**src/rtl/pcie_scrambler_ctrl_if.sv**
```systemverilog
// Valid/ready bundle between the link-layer TX mux, the scrambler sequencer
// and the scrambler. slave = sequencer view, master = the surrounding logic.
interface pcie_scrambler_ctrl_if #(
  parameter int DATA_WIDTH = 128
);
  logic                  in_valid;
  logic                  in_ready;
  logic [DATA_WIDTH-1:0] in_data;
  logic                  in_eop;
  logic                  out_valid;
  logic                  out_ready;
  logic [DATA_WIDTH-1:0] out_data;
  logic                  out_scramble;

  modport slave (
    input  in_valid, in_data, in_eop, out_ready,
    output in_ready, out_valid, out_data, out_scramble
  );

  modport master (
    output in_valid, in_data, in_eop, out_ready,
    input  in_ready, out_valid, out_data, out_scramble
  );
endinterface

```
**src/rtl/pcie_scrambler_ctrl.sv**
```systemverilog
// Scrambler sequencer: registers link-layer words towards the PHY TX
// scrambler, drives LFSR advance/reseed and the per-word scramble flag, and
// inserts SKP ordered sets at packet boundaries once the interval expires.
// Optional build macro PCIE_SCR_STATS_EN adds skp_count / word_count outputs.
module pcie_scrambler_ctrl #(
  parameter int                    DATA_WIDTH   = 128,
  parameter int                    SKP_INTERVAL = 1180,
  parameter int                    SKP_WORDS    = 1,
  parameter logic [DATA_WIDTH-1:0] SKP_WORD     = {(DATA_WIDTH/8){8'h1C}}
)(
  input  logic                         clk,
  input  logic                         reset_n,
  input  logic                         link_up,
  input  logic                         scr_disable,
  pcie_scrambler_ctrl_if.slave         bus,
  output logic                         lfsr_adv,
  output logic                         lfsr_reset,
  output logic                         skp_pending,
  output logic [1:0]                   state
`ifdef PCIE_SCR_STATS_EN
  ,
  output logic [15:0]                  skp_count,
  output logic [31:0]                  word_count
`endif
);

  localparam int CW = $clog2(SKP_INTERVAL);
  localparam int SW = (SKP_WORDS > 1) ? $clog2(SKP_WORDS) : 1;
  localparam logic [CW-1:0] CNT_MAX  = CW'(SKP_INTERVAL - 1);
  localparam logic [SW-1:0] SKP_LAST = SW'(SKP_WORDS - 1);

  typedef enum logic [1:0] {
    S_IDLE = 2'b00,
    S_DATA = 2'b01,
    S_SKP  = 2'b10
  } st_e;

  st_e                   st_q, st_d;
  logic [CW-1:0]         cnt_q;
  logic [SW-1:0]         skpn_q;
  logic                  in_pkt_q;
  logic                  blk_q;
  logic                  rs_q;
  logic                  ov_q;
  logic                  os_q;
  logic [DATA_WIDTH-1:0] od_q;

  logic cnt_sat, ins_block, out_free, accept, xfer, boundary, skp_last, go_skp;

  // Handshake and scheduling terms shared by every register below.
  // A pending SKP outside a packet closes the input immediately so no new
  // packet can start ahead of the ordered set.
  assign cnt_sat   = (cnt_q == CNT_MAX);
  assign ins_block = blk_q | (cnt_sat & ~in_pkt_q);
  assign out_free  = ~ov_q | bus.out_ready;
  assign accept    = bus.in_valid & bus.in_ready;
  assign xfer      = ov_q & bus.out_ready;
  assign boundary  = ~in_pkt_q | (accept & bus.in_eop);
  assign skp_last  = (st_q == S_SKP) & xfer & (skpn_q == SKP_LAST);
  assign go_skp    = (st_q == S_DATA) & ins_block & out_free;

  assign bus.in_ready     = (st_q == S_DATA) & ~ins_block & out_free;
  assign bus.out_valid    = ov_q;
  assign bus.out_data     = od_q;
  assign bus.out_scramble = os_q;
  assign lfsr_adv         = xfer & os_q;
  assign lfsr_reset       = rs_q;
  assign skp_pending      = cnt_sat;
  assign state            = st_q;

  // Next-state logic; loss of L0 wins from any state.
  always_comb begin
    st_d = st_q;
    case (st_q)
      S_IDLE:  if (link_up)  st_d = S_DATA;
      S_DATA:  if (go_skp)   st_d = S_SKP;
      S_SKP:   if (skp_last) st_d = S_DATA;
      default:               st_d = S_IDLE;
    endcase
    if (!link_up) st_d = S_IDLE;
  end

  // State register.
  always_ff @(posedge clk or negedge reset_n) begin
    if (!reset_n) st_q <= S_IDLE;
    else          st_q <= st_d;
  end

  // SKP interval counter: counts DATA cycles, parks at the limit until the
  // ordered set has gone out (frozen there during SKP backpressure).
  always_ff @(posedge clk or negedge reset_n) begin
    if (!reset_n)                                  cnt_q <= '0;
    else if (!link_up || skp_last || st_q == S_IDLE) cnt_q <= '0;
    else if (st_q == S_DATA && !cnt_sat)           cnt_q <= cnt_q + CW'(1);
  end

  // Packet tracking and input block once a SKP has found its boundary.
  always_ff @(posedge clk or negedge reset_n) begin
    if (!reset_n) begin
      in_pkt_q <= 1'b0;
      blk_q    <= 1'b0;
    end else begin
      if (!link_up)    in_pkt_q <= 1'b0;
      else if (accept) in_pkt_q <= ~bus.in_eop;
      if (!link_up || st_q != S_DATA) blk_q <= 1'b0;
      else if (cnt_sat && boundary)   blk_q <= 1'b1;
    end
  end

  // Index of the SKP word currently on the output.
  always_ff @(posedge clk or negedge reset_n) begin
    if (!reset_n)                       skpn_q <= '0;
    else if (!link_up || st_q != S_SKP) skpn_q <= '0;
    else if (xfer)                      skpn_q <= skpn_q + SW'(1);
  end

  // Output register: data words carry the scramble flag sampled at
  // acceptance; SKP words are never scrambled. Link loss drops the word.
  always_ff @(posedge clk or negedge reset_n) begin
    if (!reset_n) begin
      ov_q <= 1'b0;
      os_q <= 1'b0;
      od_q <= '0;
    end else if (!link_up) begin
      ov_q <= 1'b0;
    end else if (go_skp) begin
      ov_q <= 1'b1;
      os_q <= 1'b0;
      od_q <= SKP_WORD;
    end else if (accept) begin
      ov_q <= 1'b1;
      os_q <= ~scr_disable;
      od_q <= bus.in_data;
    end else if (xfer && (st_q != S_SKP || skp_last)) begin
      ov_q <= 1'b0;
    end
  end

  // LFSR reseed: held through IDLE, one pulse after the final SKP word.
  always_ff @(posedge clk or negedge reset_n) begin
    if (!reset_n) rs_q <= 1'b1;
    else          rs_q <= (st_d == S_IDLE) | skp_last;
  end

`ifdef PCIE_SCR_STATS_EN
  // Wrapping statistics; nothing moves in IDLE.
  always_ff @(posedge clk or negedge reset_n) begin
    if (!reset_n) begin
      skp_count  <= '0;
      word_count <= '0;
    end else if (st_q != S_IDLE) begin
      if (skp_last) skp_count  <= skp_count + 16'd1;
      if (lfsr_adv) word_count <= word_count + 32'd1;
    end
  end
`endif

endmodule

```
**src/flat_wrapper.sv**
```systemverilog
// flat-port wrapper written by rule: the top's interface ports become plain ports
module pcie_scrambler_ctrl_flat 
#(
  parameter int                    DATA_WIDTH   = 128,
  parameter int                    SKP_INTERVAL = 1180,
  parameter int                    SKP_WORDS    = 1,
  parameter logic [DATA_WIDTH-1:0] SKP_WORD     = {(DATA_WIDTH/8){8'h1C}}
)
  (clk, reset_n, link_up, scr_disable, lfsr_adv, lfsr_reset, skp_pending, state, bus_in_valid, bus_in_data, bus_in_eop, bus_out_ready, bus_in_ready, bus_out_valid, bus_out_data, bus_out_scramble);
  pcie_scrambler_ctrl_if #(.DATA_WIDTH(DATA_WIDTH)) bus_i ();
  input  logic clk;
  input  logic reset_n;
  input  logic link_up;
  input  logic scr_disable;
  output logic lfsr_adv;
  output logic lfsr_reset;
  output logic skp_pending;
  output logic [1:0] state;
  input wire logic [$bits(bus_i.in_valid)-1:0] bus_in_valid;
  input wire logic [$bits(bus_i.in_data)-1:0] bus_in_data;
  input wire logic [$bits(bus_i.in_eop)-1:0] bus_in_eop;
  input wire logic [$bits(bus_i.out_ready)-1:0] bus_out_ready;
  output wire logic [$bits(bus_i.in_ready)-1:0] bus_in_ready;
  output wire logic [$bits(bus_i.out_valid)-1:0] bus_out_valid;
  output wire logic [$bits(bus_i.out_data)-1:0] bus_out_data;
  output wire logic [$bits(bus_i.out_scramble)-1:0] bus_out_scramble;
  assign bus_i.in_valid = bus_in_valid;
  assign bus_i.in_data = bus_in_data;
  assign bus_i.in_eop = bus_in_eop;
  assign bus_i.out_ready = bus_out_ready;
  assign bus_in_ready = bus_i.in_ready;
  assign bus_out_valid = bus_i.out_valid;
  assign bus_out_data = bus_i.out_data;
  assign bus_out_scramble = bus_i.out_scramble;
  pcie_scrambler_ctrl #(.DATA_WIDTH(DATA_WIDTH), .SKP_INTERVAL(SKP_INTERVAL), .SKP_WORDS(SKP_WORDS), .SKP_WORD(SKP_WORD)) u_core (.clk(clk), .reset_n(reset_n), .link_up(link_up), .scr_disable(scr_disable), .bus(bus_i), .lfsr_adv(lfsr_adv), .lfsr_reset(lfsr_reset), .skp_pending(skp_pending), .state(state));
endmodule
```
**config.mk**
```make
export PLATFORM = ihp-sg13g2
export DESIGN_NAME = pcie_scrambler_ctrl_flat
export DESIGN_NICKNAME = d
export VERILOG_FILES = /design/src/rtl/pcie_scrambler_ctrl_if.sv /design/src/rtl/pcie_scrambler_ctrl.sv /design/src/flat_wrapper.sv
export SDC_FILE = /design/constraint.sdc
export NUM_CORES = 1
export LEC_CHECK = 0
export BUFFER_PORTS_ARGS = -buffer_cell sg13g2_buf_2
export CORE_ASPECT_RATIO = 0.8
export CORE_MARGIN = 20
export CORE_UTILIZATION = 50
export CTS_CLUSTER_SIZE = 4
export DETAILED_ROUTE_END_ITERATION = 8
export GPL_ROUTABILITY_DRIVEN = 0
export GPL_TIMING_DRIVEN = 0
export PLACE_DENSITY = 0.87
export SLEW_MARGIN = 40
export SYNTH_ARGS = -nofsm -noshare
export SYNTH_HDL_FRONTEND = slang
export SYNTH_SLANG_ARGS = --single-unit
```
**constraint.sdc**
```tcl
create_clock -name clk -period 1.4 [get_ports clk]
set_input_delay 0.35 -clock clk [delete_from_list [all_inputs] [get_ports clk]]
set_output_delay 0.35 -clock clk [all_outputs]
set_load 0.1 [all_outputs]
```
**ihp-sg13g2_excerpts/config.mk**
```make
# From ihp-sg13g2/config.mk (excerpt)
# A value set with ?= is a default, which the design's own settings replace.
export DONT_USE_CELLS += \
sg13g2_lgcp_1 \
sg13g2_sighold \
sg13g2_slgcp_1 \
sg13g2_dfrbp_2
export IO_PLACER_V ?= Metal2
export IO_PLACER_H ?= Metal3
export CORE_MARGIN ?= 17.5
export PLACE_DENSITY ?= 0.65
export MIN_ROUTING_LAYER    ?= Metal2
export MAX_ROUTING_LAYER    ?= Metal5
```
**ihp-sg13g2_excerpts/tech.lef**
```lef
# From ihp-sg13g2/lef/sg13g2_tech.lef (excerpt)
LAYER Metal1
  TYPE ROUTING ;
  DIRECTION HORIZONTAL ;
  PITCH 0.42 ;
  WIDTH 0.16 ;
END Metal1
LAYER Metal2
  TYPE ROUTING ;
  DIRECTION VERTICAL ;
  PITCH 0.48 ;
  WIDTH 0.20 ;
END Metal2
LAYER Metal3
  TYPE ROUTING ;
  DIRECTION HORIZONTAL ;
  PITCH 0.42 ;
  WIDTH 0.20 ;
END Metal3
LAYER Metal4
  TYPE ROUTING ;
  DIRECTION VERTICAL ;
  PITCH 0.48 ;
  WIDTH 0.20 ;
END Metal4
LAYER Metal5
  TYPE ROUTING ;
  DIRECTION HORIZONTAL ;
  PITCH 0.42 ;
  WIDTH 0.20 ;
END Metal5
# From ihp-sg13g2/lef/sg13g2_stdcell.lef (excerpt)
SITE CoreSite
  CLASS CORE ;
  SIZE 0.48 BY 3.78 ;
END CoreSite
```
**ihp-sg13g2_excerpts/setRC.tcl**
```tcl
# From ihp-sg13g2/setRC.tcl (excerpt)
# Resistance in kohm and capacitance in pF, per um of wire. Final timing uses extracted values instead.
set_layer_rc -layer Metal2 -resistance 2.53519E-03 -capacitance 1.69121E-04
set_layer_rc -layer Metal3 -resistance 1.54329E-03 -capacitance 1.82832E-04
set_layer_rc -layer Metal4 -resistance 6.31424E-04 -capacitance 1.66454E-04
set_layer_rc -layer Metal5 -resistance 6.84051E-04 -capacitance 8.57431E-05
set_wire_rc -signal -resistance 2.07259E-03 -capacitance 1.73072E-04
set_wire_rc -clock -resistance 2.48603E-03 -capacitance 1.44812E-04
```
**ihp-sg13g2_excerpts/cells.lib**
```liberty
/* An excerpt, not the whole library; the values are those that the flow read. It holds, for a
   selection of cell families, the type with the most total area after synthesis of run 1. It also
   covers part of the worst setup path after layout of run 1. Some of that path's arcs have their
   delay table, in full. Further tables are examples, with their first few index points only.
   Everything else is left out. */
/* ihp-sg13g2/lib/sg13g2_stdcell_typ_1p20V_25C.lib */
library (sg13g2_stdcell_typ_1p20V_25C) {
  delay_model : table_lookup;
  capacitive_load_unit (1,pf);
  leakage_power_unit : "1pW";
  time_unit : "1ns";
  voltage_unit : "1V";
  nom_temperature : 25;
  nom_voltage : 1.2;
  operating_conditions (sg13g2_stdcell_typ_1p20V_25C) {
    process : 1;
    temperature : 25;
    voltage : 1.2;
  }
  lu_table_template (TIMING_DELAY_7x7ds1) {
    variable_1 : input_net_transition;
    variable_2 : total_output_net_capacitance;
  }
  power_lut_template (passive_POWER_7x1ds1) {
    variable_1 : input_transition_time;
  }
  cell (sg13g2_a22oi_1) {
    area : 10.8486;
    cell_leakage_power : 138.865;
    pin (Y) {
      direction : "output";
      function : "!((A1*A2)+(B1*B2))";
    }
    pin (A1) {
      direction : "input";
      capacitance : 0.00310361;
    }
    pin (A2) {
      direction : "input";
      capacitance : 0.00309569;
    }
    pin (B1) {
      direction : "input";
      capacitance : 0.00303787;
    }
    pin (B2) {
      direction : "input";
      capacitance : 0.00301539;
    }
  }
  cell (sg13g2_and2_2) {
    area : 10.8864;
    pin (X) {
      direction : "output";
      function : "(A*B)";
      timing () {
        related_pin : "A";
        timing_sense : positive_unate;
        timing_type : combinational;
        cell_fall (TIMING_DELAY_7x7ds1) {
          index_1 ("0.0186, 0.0966, 0.174, 0.3294, 0.6408, 1.263, 2.5074");
          index_2 ("0.001, 0.0468, 0.078, 0.1296, 0.216, 0.36, 0.6");
          values ( \
            "0.0697202, 0.133796, 0.169138, 0.226703, 0.322643, 0.482358, 0.748029", \
            "0.107872, 0.173003, 0.208541, 0.266091, 0.36202, 0.521536, 0.787212", \
            "0.134047, 0.201221, 0.236696, 0.294344, 0.390263, 0.549864, 0.815429", \
            "0.172151, 0.244054, 0.279942, 0.337329, 0.433132, 0.592437, 0.85808", \
            "0.225193, 0.306963, 0.342876, 0.400576, 0.49614, 0.654882, 0.919966", \
            "0.291678, 0.388663, 0.427727, 0.486373, 0.580926, 0.737878, 1.00277", \
            "0.375154, 0.493895, 0.537541, 0.598657, 0.694231, 0.852727, 1.11755" \
          );
        }
      }
    }
    pin (A) {
      direction : "input";
      capacitance : 0.00253864;
    }
    pin (B) {
      direction : "input";
      capacitance : 0.00255322;
    }
  }
  cell (sg13g2_buf_8) {
    area : 23.5872;
    pin (X) {
      direction : "output";
      function : "A";
      timing () {
        related_pin : "A";
        timing_sense : positive_unate;
        timing_type : combinational;
        cell_fall (TIMING_DELAY_7x7ds1) {
          index_1 ("0.0186, 0.0966, 0.174, 0.3294, 0.6408, 1.263, 2.5074");
          index_2 ("0.001, 0.1872, 0.312, 0.5184, 0.864, 1.44, 2.4");
          values ( \
            "0.0630408, 0.128584, 0.164302, 0.222447, 0.319423, 0.480942, 0.749679", \
            "0.100198, 0.166951, 0.202729, 0.260967, 0.357986, 0.519298, 0.787991", \
            "0.124937, 0.193854, 0.229647, 0.287936, 0.384826, 0.546217, 0.814808", \
            "0.160674, 0.234479, 0.270332, 0.328381, 0.425315, 0.58644, 0.855168", \
            "0.209615, 0.292884, 0.329405, 0.386781, 0.483137, 0.643491, 0.912004", \
            "0.270826, 0.368124, 0.405768, 0.465241, 0.5607, 0.720198, 0.98756", \
            "0.347584, 0.465706, 0.509064, 0.569767, 0.666411, 0.82741, 1.09411" \
          );
        }
      }
    }
    pin (A) {
      direction : "input";
      capacitance : 0.00856578;
    }
  }
  cell (sg13g2_dfrbpq_1) {
    area : 48.9888;
    cell_leakage_power : 510.516;
    pin (Q) {
      direction : "output";
      function : "IQ";
    }
    pin (CLK) {
      direction : "input";
      capacitance : 0.00276968;
      internal_power () {
        rise_power (passive_POWER_7x1ds1) {
          index_1 ("0.0186, 0.0966, 0.174");
          values ( \
            "0.0110468, 0.0106605, 0.0106869" \
          );
        }
      }
    }
    pin (D) {
      direction : "input";
      capacitance : 0.00141962;
    }
    pin (RESET_B) {
      direction : "input";
      capacitance : 0.00508666;
    }
    ff (IQ,IQN) {
      clear : "RESET_B'";
      clocked_on : "CLK";
      next_state : "D";
    }
  }
  cell (sg13g2_dfrbpq_2) {
    area : 50.8032;
    pin (Q) {
      direction : "output";
      function : "IQ";
      timing () {
        related_pin : "CLK";
        timing_sense : non_unate;
        timing_type : rising_edge;
        cell_rise (TIMING_DELAY_7x7ds1) {
          index_1 ("0.0186, 0.0966, 0.174, 0.3294, 0.6408, 1.263, 2.5074");
          index_2 ("0.001, 0.0468, 0.078, 0.1296, 0.216, 0.36, 0.6");
          values ( \
            "0.167479, 0.239245, 0.282804, 0.354412, 0.474129, 0.673521, 1.006", \
            "0.205028, 0.276785, 0.320311, 0.392013, 0.511729, 0.711206, 1.04357", \
            "0.230715, 0.302456, 0.345941, 0.417511, 0.537241, 0.736556, 1.0695", \
            "0.269105, 0.340814, 0.384362, 0.455974, 0.575667, 0.774967, 1.10725", \
            "0.3243, 0.396061, 0.439583, 0.511148, 0.630938, 0.830225, 1.16242", \
            "0.400433, 0.47233, 0.515871, 0.587529, 0.707205, 0.906748, 1.23883", \
            "0.502744, 0.575123, 0.618683, 0.690349, 0.810033, 1.00941, 1.34157" \
          );
        }
      }
    }
    pin (CLK) {
      direction : "input";
      capacitance : 0.00277906;
    }
    pin (D) {
      direction : "input";
      capacitance : 0.00142328;
    }
    pin (RESET_B) {
      direction : "input";
      capacitance : 0.00513072;
    }
    ff (IQ,IQN) {
      clear : "RESET_B'";
      clocked_on : "CLK";
      next_state : "D";
    }
  }
  cell (sg13g2_inv_1) {
    area : 5.4432;
    cell_leakage_power : 63.0032;
    pin (Y) {
      direction : "output";
      function : "!(A)";
    }
    pin (A) {
      direction : "input";
      capacitance : 0.00286745;
    }
  }
  cell (sg13g2_nand3_1) {
    area : 9.072;
    cell_leakage_power : 87.1848;
    pin (Y) {
      direction : "output";
      function : "!(A*B*C)";
    }
    pin (A) {
      direction : "input";
      capacitance : 0.00287977;
    }
    pin (B) {
      direction : "input";
      capacitance : 0.00300949;
    }
    pin (C) {
      direction : "input";
      capacitance : 0.00297917;
    }
  }
  cell (sg13g2_o21ai_1) {
    area : 9.072;
    cell_leakage_power : 126.64;
    pin (Y) {
      direction : "output";
      function : "!((A1+A2)*B1)";
    }
    pin (A1) {
      direction : "input";
      capacitance : 0.00337155;
    }
    pin (A2) {
      direction : "input";
      capacitance : 0.0033406;
    }
    pin (B1) {
      direction : "input";
      capacitance : 0.00320963;
    }
  }
}
```
== Cells and area after synthesis of run 1, for the excerpt's cell types ==
{| class="wikitable"
|+ Instances and area
! cell type !! count !! area (sq um)
|-
| dfrbpq_1 || 147 || 7201.4
|-
| inv_1 || 187 || 1017.9
|-
| o21ai_1 || 85 || 771.1
|-
| nand3_1 || 83 || 753.0
|-
| a22oi_1 || 49 || 531.6
|-
| buf_8 || 14 || 330.2
|-
| other types (21) || 118 || 1213.8
|-
| total || 683 || 11819.0
|}

== Worst setup path after layout of run 1, arc by arc ==
Extracted parasitics: loads include the wires, and delays are computed at the effective capacitance, not at the whole load.

* Path type: reg-to-output
* Clock arrival at the launching flip-flop: 0.3595 ns

{| class="wikitable"
|+ Arc by arc
! cell type !! pins !! edges !! input wire delay (ns) !! input transition (ns) !! fanout !! load (pF) !! arc delay (ns)
|-
| dfrbpq_2 || CLK to Q || rise to rise || 0.0000 || 0.0253 || 2 || 0.0072 || 0.1805
|-
| and4_1 || D to X || rise to rise || 0.0000 || 0.0300 || 2 || 0.0127 || 0.1869
|-
| nand4_1 || B to Y || rise to fall || 0.0002 || 0.0741 || 1 || 0.0051 || 0.1228
|-
| buf_2 || A to X || fall to fall || 0.0001 || 0.1051 || 2 || 0.0189 || 0.1244
|-
| buf_8 || A to X || fall to fall || 0.0003 || 0.0427 || 3 || 0.0217 || 0.0818
|-
| and2_1 || B to X || fall to fall || 0.0005 || 0.0241 || 2 || 0.0084 || 0.0826
|-
| and2_2 || A to X || fall to fall || 0.0001 || 0.0359 || 1 || 0.0181 || 0.1020
|-
| buf_16 || A to X || fall to fall || 0.0002 || 0.0426 || 1 || 0.1032 || 0.0921
|}

* Arrival time: 1.3354 ns
* Data required time: 1.0500 ns
* Path slack: -0.2854 ns

==> results of run 1 <==
[synth_stat cells (5+ instances only)]
| library cell | n | area share [%] |
|---|---|---|
| nand3_1 | 83 | 6.4 |
| buf_4 | 13 | 1.6 |
| a21oi_1 | 10 | 0.77 |
| dfrbpq_1 | 147 | 61 |
| o21ai_1 | 85 | 6.5 |
| nor2_1 | 16 | 0.98 |
| buf_1 | 6 | 0.37 |
| nand3b_1 | 5 | 0.54 |
| inv_1 | 187 | 8.6 |
| nor2b_1 | 5 | 0.38 |
| a22oi_1 | 49 | 4.5 |
| nand2_1 | 10 | 0.61 |
| nor3_1 | 6 | 0.46 |
| buf_8 | 14 | 2.8 |
| xnor2_1 | 8 | 0.98 |
| buf_2 | 15 | 1.2 |
[kinds of logic after synthesis]
family | Yosys count | synth area share [%]
flops | 147 | 60.9
compound gates | 147 | 12.1
mux | 1 | 0.154
simple gates | 145 | 11.3
xor+xnor | 8 | 0.983
buf+inv | 235 | 14.5
[how the worst max path moves through the flow]
stage,depth (start not counted),start,end
2_1_floorplan,4,u_core.state[1]$_DFF_PN0_,bus_in_ready
3_3_place_gp,1,reset_n,u_core.bus.out_data[26]$_DFFE_PN0P_
3_5_place_dp,9,link_up,u_core.bus.out_data[0]$_DFFE_PN0P_
4_1_cts,8,u_core.cnt_q[6]$_DFFE_PN0P_,bus_in_ready
5_1_grt,7,u_core.cnt_q[0]$_DFFE_PN0P_,bus_in_ready
6_report,7,u_core.cnt_q[3]$_DFFE_PN0P_,bus_in_ready
[per-stage QoR]
| stage | std cells | power [mW] | hold WS, ns | area [sq um] |
|---|---|---|---|---|
| after floorplan | 683 | 9.45 | 0.292 | 11800 |
| final | 1100 | 15.3 | 0.139 | 17000 |
| after global routing | 1100 | 15.7 | 0.100 | 17000 |
| after CTS | 1098 | 15.3 | 0.126 | 16800 |
| after global placement | 953 | 10.3 | 0.283 | 14300 |
| after detailed placement | 1020 | 10.4 | 0.287 | 14800 |
[flip-flops by register name, indices dropped and copies added (netlist names)]
signal	count
u_core.blk_q	1
u_core.bus.out_data	128
u_core.bus.out_scramble	1
u_core.bus.out_valid	1
u_core.cnt_q	11
u_core.in_pkt_q	1
u_core.lfsr_reset	1
u_core.skpn_q	1
u_core.state	2
[what timing repair did]
| item | 4_1_cts | 5_1_grt |
|---|---|---|
| resized for setup | 69 | 34 |
| setup endpoints to repair | 108 | 119 |
| pin swaps | 8 | 29 |
| setup buffers | 19 | 6 |
[routing by layer]
metal | GRT usage (%) | wire length, microns | vias to the layer above
Metal1 | - | - | 3128
Metal2 | 28.7 | 17700 | 2856
Metal3 | 17.5 | 14300 | 145
Metal4 | 0.371 | 942 | 6
Metal5 | 0 | 40 | -
[layout make-up]
cell class	count	share of cell area (%)
inverter	187	6.03
timing repair buffer	359	20.9
sequential	147	42.6
buffer	44	3.99
clock inverter	13	0.417
clock buffer	49	8.87
multi-input combinational	301	17.2
[power breakdown]
| group | internal, mW | switching (mW) |
|---|---|---|
| sequential | 6.45 | 0.226 |
| clock | 3.41 | 1.49 |
| combinational | 0.783 | 2.97 |
| total | 10.6 | 4.69 |
[tightest hold or removal path, delay by kind of cell]
family | cells | cell delay, ns
AND/OR/NAND/NOR | 1 | 0.03
AO/OA/AOI/OAI | 1 | 0.04
buffers and inverters | 1 | 0.06
==> flow_metrics.tcl, run 1 <==
set metrics [dict create \
    status "finished, violations left" \
    violations "max-fanout violations, negative setup slack" \
    h-tree-depth 5 \
    grt_pass1_vias 6340 \
    final_common_cell "buf_2" \
    antenna_found_initial 0 \
    dp_hpwl_mm 25.0 \
    yosysWarnings 1 \
    setup_ws_ns -0.285 \
    postCtsHoldBufs 0 \
    antenna_left 0 \
    timing.final.crit_share_pct 120 \
    drive_above_1_share_pct 37.5 \
    cp.buffers_inverters 3 \
    relSlewSlack_pct 89.5 \
    worst_r2r_path_depth 12 \
    fin_crit_ns 1.69 \
    synth-seq-cells 147 \
    ys_types 27 \
    taps 0 \
    drt_iter0_markers 339 \
    rsz0062_at_grt "yes" \
    crit_fanout 3 \
    max_freq_mhz 593 \
    grtUsageTotal_pct 11.3 \
    layout_common_cells "buf_2, inv_1, dfrbpq_1" \
    hold_path_end "u_core.bus.out_data[127]$_DFFE_PN0P_" \
    cpMaxStageDelayCell "and4_1" \
    crit_chain "and4_1 > nand4_1 > buf_2 > buf_8 > and2_1 > and2_2 > buf_16" \
    fillers 948 \
    syn_area_sq_um 11800 \
    cp.required_ns 1.05 \
    grt_max_degree 17 \
    die_area_sq_um 37600 \
    multi_input_area_sq_um 2920 \
    power_density_nw_per_um2 904 \
    regArea_sq_um 7220 \
    crit_type "reg2out" \
    synth_nets 818 \
    syn2layout_area_growth_pct 43.5 \
    finalHoldViolCount 0 \
    tightest_slew_ns 0.263 \
    wirelength_mm 32.9 \
    dr.pass1.iters 5 \
    cts_sinks 147 \
    worst_hold_path_type "in2reg" \
    min_path_cells 3 \
    io_pins 271 \
    rows 35 \
    grt_pass1_wl_mm 48.0 \
    vias 6135 \
    initial_core_util_pct 52.1 \
    cp-end-kind "output port" \
    r2r_end "u_core.bus.out_data[2]$_DFFE_PN0P_" \
    cp_slowest_stage_delay_ns 0.19 \
    core_area_sq_um 22700 \
    drv_fanout 1 \
    reg2reg_setup_slack_ns -0.19 \
    syn_area_per_cell_sq_um 17.3 \
    numCtsBuffers 49 \
    cap_violations 0 \
    final_max_slew_viol_count 0 \
    cts_tree "done" \
    place_ws_ns -0.487 \
    clk_latency_ns 0.37 \
    worstPathArrival_ns 1.34 \
    leakagePower_nw 516 \
    io_buffers 270 \
    hold_start "bus_in_data[127]" \
    drc 0 \
    clock-root-buffer "buf_8" \
    gr-total-overflow 0 \
    fin_tns_setup_ns -4.81 \
    num-nets-final 1224 \
    fin_skew_ns 0.0150 \
    die_w_microns 212 \
    yosysSeqAreaShare_pct 60.9 \
    clock_path_buffers 3 \
    path_clk_slew_ns 0.03 \
    path_delay_family "simple AND/OR/NAND/NOR gates" \
    ir_drop_mv 10.5 \
    ys.flop_type "dfrbpq_1" \
    finalSetupViolCount 49 \
    viasPerCell 5.58 \
    drt-wirelength-per-cell_microns 29.9 \
    syn_inst 683 \
    worstSetupStartpointType "register" \
    fin_util_pct 74.8 \
    crit-reg2reg-launch "u_core.cnt_q[3]$_DFFE_PN0P_" \
    die_h_microns 178 \
    diodes 0 \
]
No activity file was read; power rests on OpenSTA's default activity.
==> inputs of run 2 (changes only) <==
==> constraint.sdc (replaced) <==
create_clock -name clk -period 1.8 [get_ports clk]
set_input_delay 0.45 -clock clk [delete_from_list [all_inputs] [get_ports clk]]
set_output_delay 0.45 -clock clk [all_outputs]
set_load 0.1 [all_outputs]
==> run 2 against run 1 <==
Against the previous run: the flow finishes with violations (max-fanout violations); register-to-register slack gained 0.27 ns; combinational power down 24%; total power is 23% lower; via count shrank 1.5%; clock power decreased by 22%; sequential share of layout area grew 1.2 points.
==> flow_metrics.tcl, run 2 (synthesis gave the netlist of run 1 again) <==
set metrics [dict create \
    fin_util_pct 72.7 \
    largest_reg_flops 128 \
    finalHoldViolCount 0 \
    hold_path_end "u_core.bus.out_data[91]$_DFFE_PN0P_" \
    clock-root-buffer "buf_8" \
    h-tree-depth 5 \
    taps 0 \
    placed_area_sq_um 14700 \
    timing.final.crit_share_pct 97.9 \
    rsz0062_at_grt "yes" \
    finalSetupViolCount 0 \
    crit_chain "and4_1 > nand4_1 > buf_2 > buf_8 > and2_1 > and2_1 > buf_8" \
    antenna_left 0 \
    grtUsageTotal_pct 10.8 \
    grt_pass1_wl_mm 46.2 \
    die_area_sq_um 37600 \
    fin_crit_ns 1.76 \
    fillers 1000 \
    power_density_nw_per_um2 720 \
    drv_fanout 1 \
    fin_cells 1092 \
    leakagePower_nw 527 \
    grt_pass1_vias 6349 \
    path_clk_slew_ns 0.02 \
    worstPathArrival_ns 1.31 \
    numCtsBuffers 49 \
    clk_latency_ns 0.36 \
    routed-wl-metal3_mm 13.6 \
    tightest_slew_ns 0.263 \
    status "finished, violations left" \
    dpl.cell_count 1019 \
    io_buffers 270 \
    cp.required_ns 1.35 \
    reg2reg_setup_slack_ns 0.08 \
    crit_type "reg2out" \
    diodes 0 \
    stdcell_area_sq_um 16500 \
    drt-wirelength-per-cell_microns 28.5 \
    postCtsHoldBufs 0 \
    core_area_sq_um 22700 \
    antenna_found_initial 0 \
    wl_metal4_microns 714 \
    fin_skew_ns 0.00401 \
    relSlewSlack_pct 89.5 \
    drive_above_1_share_pct 35.3 \
    fin_tns_setup_ns 0 \
    violations "max-fanout violations" \
    dp_hpwl_mm 24.5 \
    holdWs_ns 0.250 \
    worst_r2r_path_depth 12 \
    grt_max_degree 17 \
    die_h_microns 178 \
    drc 0 \
    gr-total-overflow 0 \
    drt_iter0_markers 293 \
    hold_start "bus_in_data[91]" \
    final_common_cell "buf_2" \
    worstSetupStartpointType "register" \
    cp_slowest_stage_delay_ns 0.19 \
    dr.pass1.iters 5 \
    syn2layout_area_growth_pct 39.4 \
    wl_metal2_mm 16.8 \
    crit-reg2reg-launch "u_core.state[1]$_DFF_PN0_" \
    p_total_mw 11.9 \
    cap_violations 0 \
    cts_tree "done" \
    initial_core_util_pct 52.1 \
    cp-end-kind "output port" \
    setup_ws_ns 0.0381 \
    final_max_slew_viol_count 0 \
    crit_fanout 3 \
    r2r_end "u_core.bus.out_data[42]$_DFFE_PN0P_" \
    io_pins 271 \
    worst_hold_path_type "in2reg" \
    rows 35 \
    vias 6045 \
    num-nets-final 1216 \
    viasPerCell 5.54 \
    die_w_microns 212 \
    wirelength_mm 31.1 \
    clock_path_buffers 3 \
    cts_sinks 147 \
    cpMaxStageDelayCell "dfrbpq_2" \
    place_ws_ns -0.226 \
    layout_common_cells "buf_2, inv_1, dfrbpq_1" \
    min_path_cells 3 \
    ir_drop_mv 8.50 \
    max_freq_mhz 568 \
]
## run 2: layer usage
metal,GRT usage [%],up-vias,share of wire (%)
Metal2,27.2,2808,54
Metal5,0,-,0.11
Metal1,-,3113,-
Metal3,17.3,122,44
Metal4,0,2,2.3
## run 2: power breakdown
| part | switching [mW] | internal (mW) |
|---|---|---|
| sequential | 0.167 | 5.02 |
| combinational | 2.29 | 0.577 |
| clock | 1.16 | 2.65 |
## run 2: how the worst max path moves through the flow
stage                                                 from                                    to  slack, ns  cells past startpoint
final                          u_core.cnt_q[4]$_DFFE_PN0P_                          bus_in_ready       0.04                      7
after global placement                             reset_n   u_core.bus.out_data[43]$_DFFE_PN0P_      -0.68                      1
after global routing           u_core.cnt_q[3]$_DFFE_PN0P_                          bus_in_ready      -0.05                      7
after detailed placement                           link_up  u_core.bus.out_data[119]$_DFFE_PN0P_      -0.23                      9
after CTS                      u_core.cnt_q[4]$_DFFE_PN0P_                          bus_in_ready      -0.04                      8
after floorplan           u_core.bus.out_valid$_DFFE_PN0P_                              lfsr_adv       0.11                      2
## run 2: area by class of cell
class	count	area (sq um)	share of cell area, %
clock inverter	13	70.8	0.430
multi-input combinational	301	2910	17.6
inverter	187	1020	6.18
buffer	47	700	4.25
sequential	147	7220	43.8
clock buffer	49	1500	9.13
timing repair buffer	348	3060	18.6
## run 2: critical path: cells and delay by family, from the launching register on
family	cells	cell delay, ns
buf+inv	3	0.31
simple gates	4	0.46
flops	1	0.19
## run 2: timing repair
action,4_1_cts,5_1_grt
gates resized for setup,19,12
setup buffers,10,3
pin swaps,4,2
setup endpoints to repair,68,30
==> inputs of run 3 (changes only) <==
--- a/config.mk
+++ b/config.mk
@@ -5,7 +5,8 @@
 export SDC_FILE = /design/constraint.sdc
 export NUM_CORES = 1
 export LEC_CHECK = 0
-export BUFFER_PORTS_ARGS = -buffer_cell sg13g2_buf_2
+export BUFFER_PORTS_ARGS = -buffer_cell sg13g2_buf_4
+export CAP_MARGIN = 20
 export CORE_ASPECT_RATIO = 0.8
 export CORE_MARGIN = 20
 export CORE_UTILIZATION = 50
==> constraint.sdc (replaced) <==
create_clock -name clk -period 1.7 [get_ports clk]
set_input_delay 0.425 -clock clk [delete_from_list [all_inputs] [get_ports clk]]
set_output_delay 0.425 -clock clk [all_outputs]
set_load 0.1 [all_outputs]
==> run 3 against run 2 <==
Against the previous run: the flow finishes with violations (max-fanout violations, negative setup slack); clock skew up 0.0069 ns; core utilization increased by 7.1 points; combinational power is 19% higher; global-route usage rose by 1.4 points; design area increased by 9.8%; non-clock buffer count rose by 14; first-iteration DRC count is 60% higher; die area did not move; worst setup slack worse by 0.081 ns; cell count up 1.3%; largest cell class unchanged.
==> flow_metrics.tcl, run 3 (synthesis gave the netlist of run 1 again) <==
set metrics [dict create \
    violations "max-fanout violations, negative setup slack" \
    wirelength_mm 35.2 \
    vias 6403 \
    fin_skew_ns 0.0109 \
    clock_path_buffers 3 \
    initial_core_util_pct 52.1 \
    place_ws_ns -0.276 \
    relSlewSlack_pct 89.2 \
    largest_reg_flops 128 \
    antenna_found_initial 0 \
    p_total_mw 13.0 \
    layout_common_cells "buf_4, inv_1, dfrbpq_1" \
    crit_fanout 3 \
    gr-total-overflow 0 \
    numCtsBuffers 49 \
    clk_latency_ns 0.37 \
    die_w_microns 212 \
    path_clk_slew_ns 0.03 \
    antenna_left 0 \
    fin_tns_setup_ns -0.0427 \
    grt_max_degree 17 \
    ir_drop_mv 21.2 \
    die_h_microns 178 \
    finalSetupViolCount 1 \
    core_area_sq_um 22700 \
    grt_pass1_vias 6582 \
    drive_above_1_share_pct 35.6 \
    setup_ws_ns -0.0427 \
    dp_hpwl_mm 25.6 \
    cpMaxStageDelayCell "dfrbpq_2" \
    crit_type "reg2out" \
    clock-root-buffer "buf_8" \
    drt_iter0_markers 469 \
    cp.required_ns 1.27 \
    status "finished, violations left" \
    worstPathArrival_ns 1.32 \
    drt-wirelength-per-cell_microns 31.8 \
    fillers 824 \
    tightest_slew_ns 0.271 \
    cap_violations 0 \
    syn2layout_area_growth_pct 53.1 \
    io_pins 271 \
    rows 35 \
    cts_tree "done" \
    finalHoldViolCount 0 \
    cp_slowest_stage_delay_ns 0.18 \
    io_buffers 270 \
    diodes 0 \
    h-tree-depth 5 \
    path_delay_family "simple AND/OR/NAND/NOR gates" \
    final_max_slew_viol_count 0 \
    drv_fanout 1 \
    leakagePower_nw 482 \
    cp.buffers_inverters 3 \
    cts_sinks 147 \
    die_area_sq_um 37600 \
    cp.depth 7 \
    worst_r2r_path_depth 11 \
    viasPerCell 5.79 \
    min_path_cells 3 \
    dr.pass1.iters 4 \
    max_freq_mhz 574 \
    crit_chain "and4_1 > nand4_1 > buf_2 > buf_8 > and2_1 > and2_1 > buf_8" \
    grt_pass1_wl_mm 51.3 \
    taps 0 \
    fin_crit_ns 1.74 \
    worstSetupStartpointType "register" \
    timing.final.crit_share_pct 103 \
    num-nets-final 1230 \
    final_common_cell "buf_4" \
    rsz0062_at_grt "yes" \
    grtUsageTotal_pct 12.3 \
    worst_hold_path_type "in2reg" \
    power_density_nw_per_um2 719 \
    cp-end-kind "output port" \
    postCtsHoldBufs 0 \
    drc 0 \
]
==> run 3: layout make-up <==
cell class                 count  area, sq um  share of cell area [%]
clock buffer                  49         1500                    8.31
inverter                     187         1020                    5.64
sequential                   147         7220                    39.9
timing repair buffer         362         4660                    25.8
buffer                        47          700                    3.87
multi-input combinational    301         2920                    16.1
clock inverter                13         70.8                   0.391
==> run 3: through the flow <==
step | util (%) | hold slack (ns) | area (sq um) | instances
3_5_place_dp | 71.6 | 0.289 | 16200 | 1020
6_report | 79.8 | 0.219 | 18100 | 1106
2_1_floorplan | - | 0.292 | 11800 | 683
3_3_place_gp | 69.4 | 0.287 | 15700 | 953
4_1_cts | 79.8 | 0.197 | 18100 | 1107
5_1_grt | 79.8 | 0.194 | 18100 | 1106
==> run 3: worst paths after layout <==
check | from | end | slack [ns]
setup / recovery | u_core.cnt_q[3]$_DFFE_PN0P_ | bus_in_ready | -0.04
max in group asynchronous | reset_n | u_core.bus.out_data[125]$_DFFE_PN0P_ | 0.61
min in group asynchronous | reset_n | u_core.bus.out_data[50]$_DFFE_PN0P_ | 0.44
setup reg to reg | u_core.cnt_q[3]$_DFFE_PN0P_ | u_core.bus.out_data[12]$_DFFE_PN0P_ | 0.07
hold / removal | bus_in_data[15] | u_core.bus.out_data[15]$_DFFE_PN0P_ | 0.22
hold reg to reg | u_core.bus.out_data[68]$_DFFE_PN0P_ | u_core.bus.out_data[68]$_DFFE_PN0P_ | 0.29
==> run 3: power by group <==
group / internal, mW / switching [mW]
combinational: 0.933 / 2.47
clock: 2.81 / 1.27
sequential: 5.31 / 0.213
total: 9.06 / 3.96
==> run 3: tightest hold or removal path: stages <==
cell,delay (ns)
buf_4,0.06
nand3_1,0.03
o21ai_1,0.04
==> run 3: timing repair <==
action                                  4_1_cts  5_1_grt
setup buffers                                26        5
pin swaps                                     7        6
endpoints found under the setup margin       88       86
resized for setup                            27       16
==> run 3: layer usage <==
metal   up-vias  GRT usage (%)  wire, microns
Metal3      246           18.2          14800
Metal1     3150              -              -
Metal5        -              0              0
Metal2     3007           31.9          18600
Metal4        0          0.694           1720
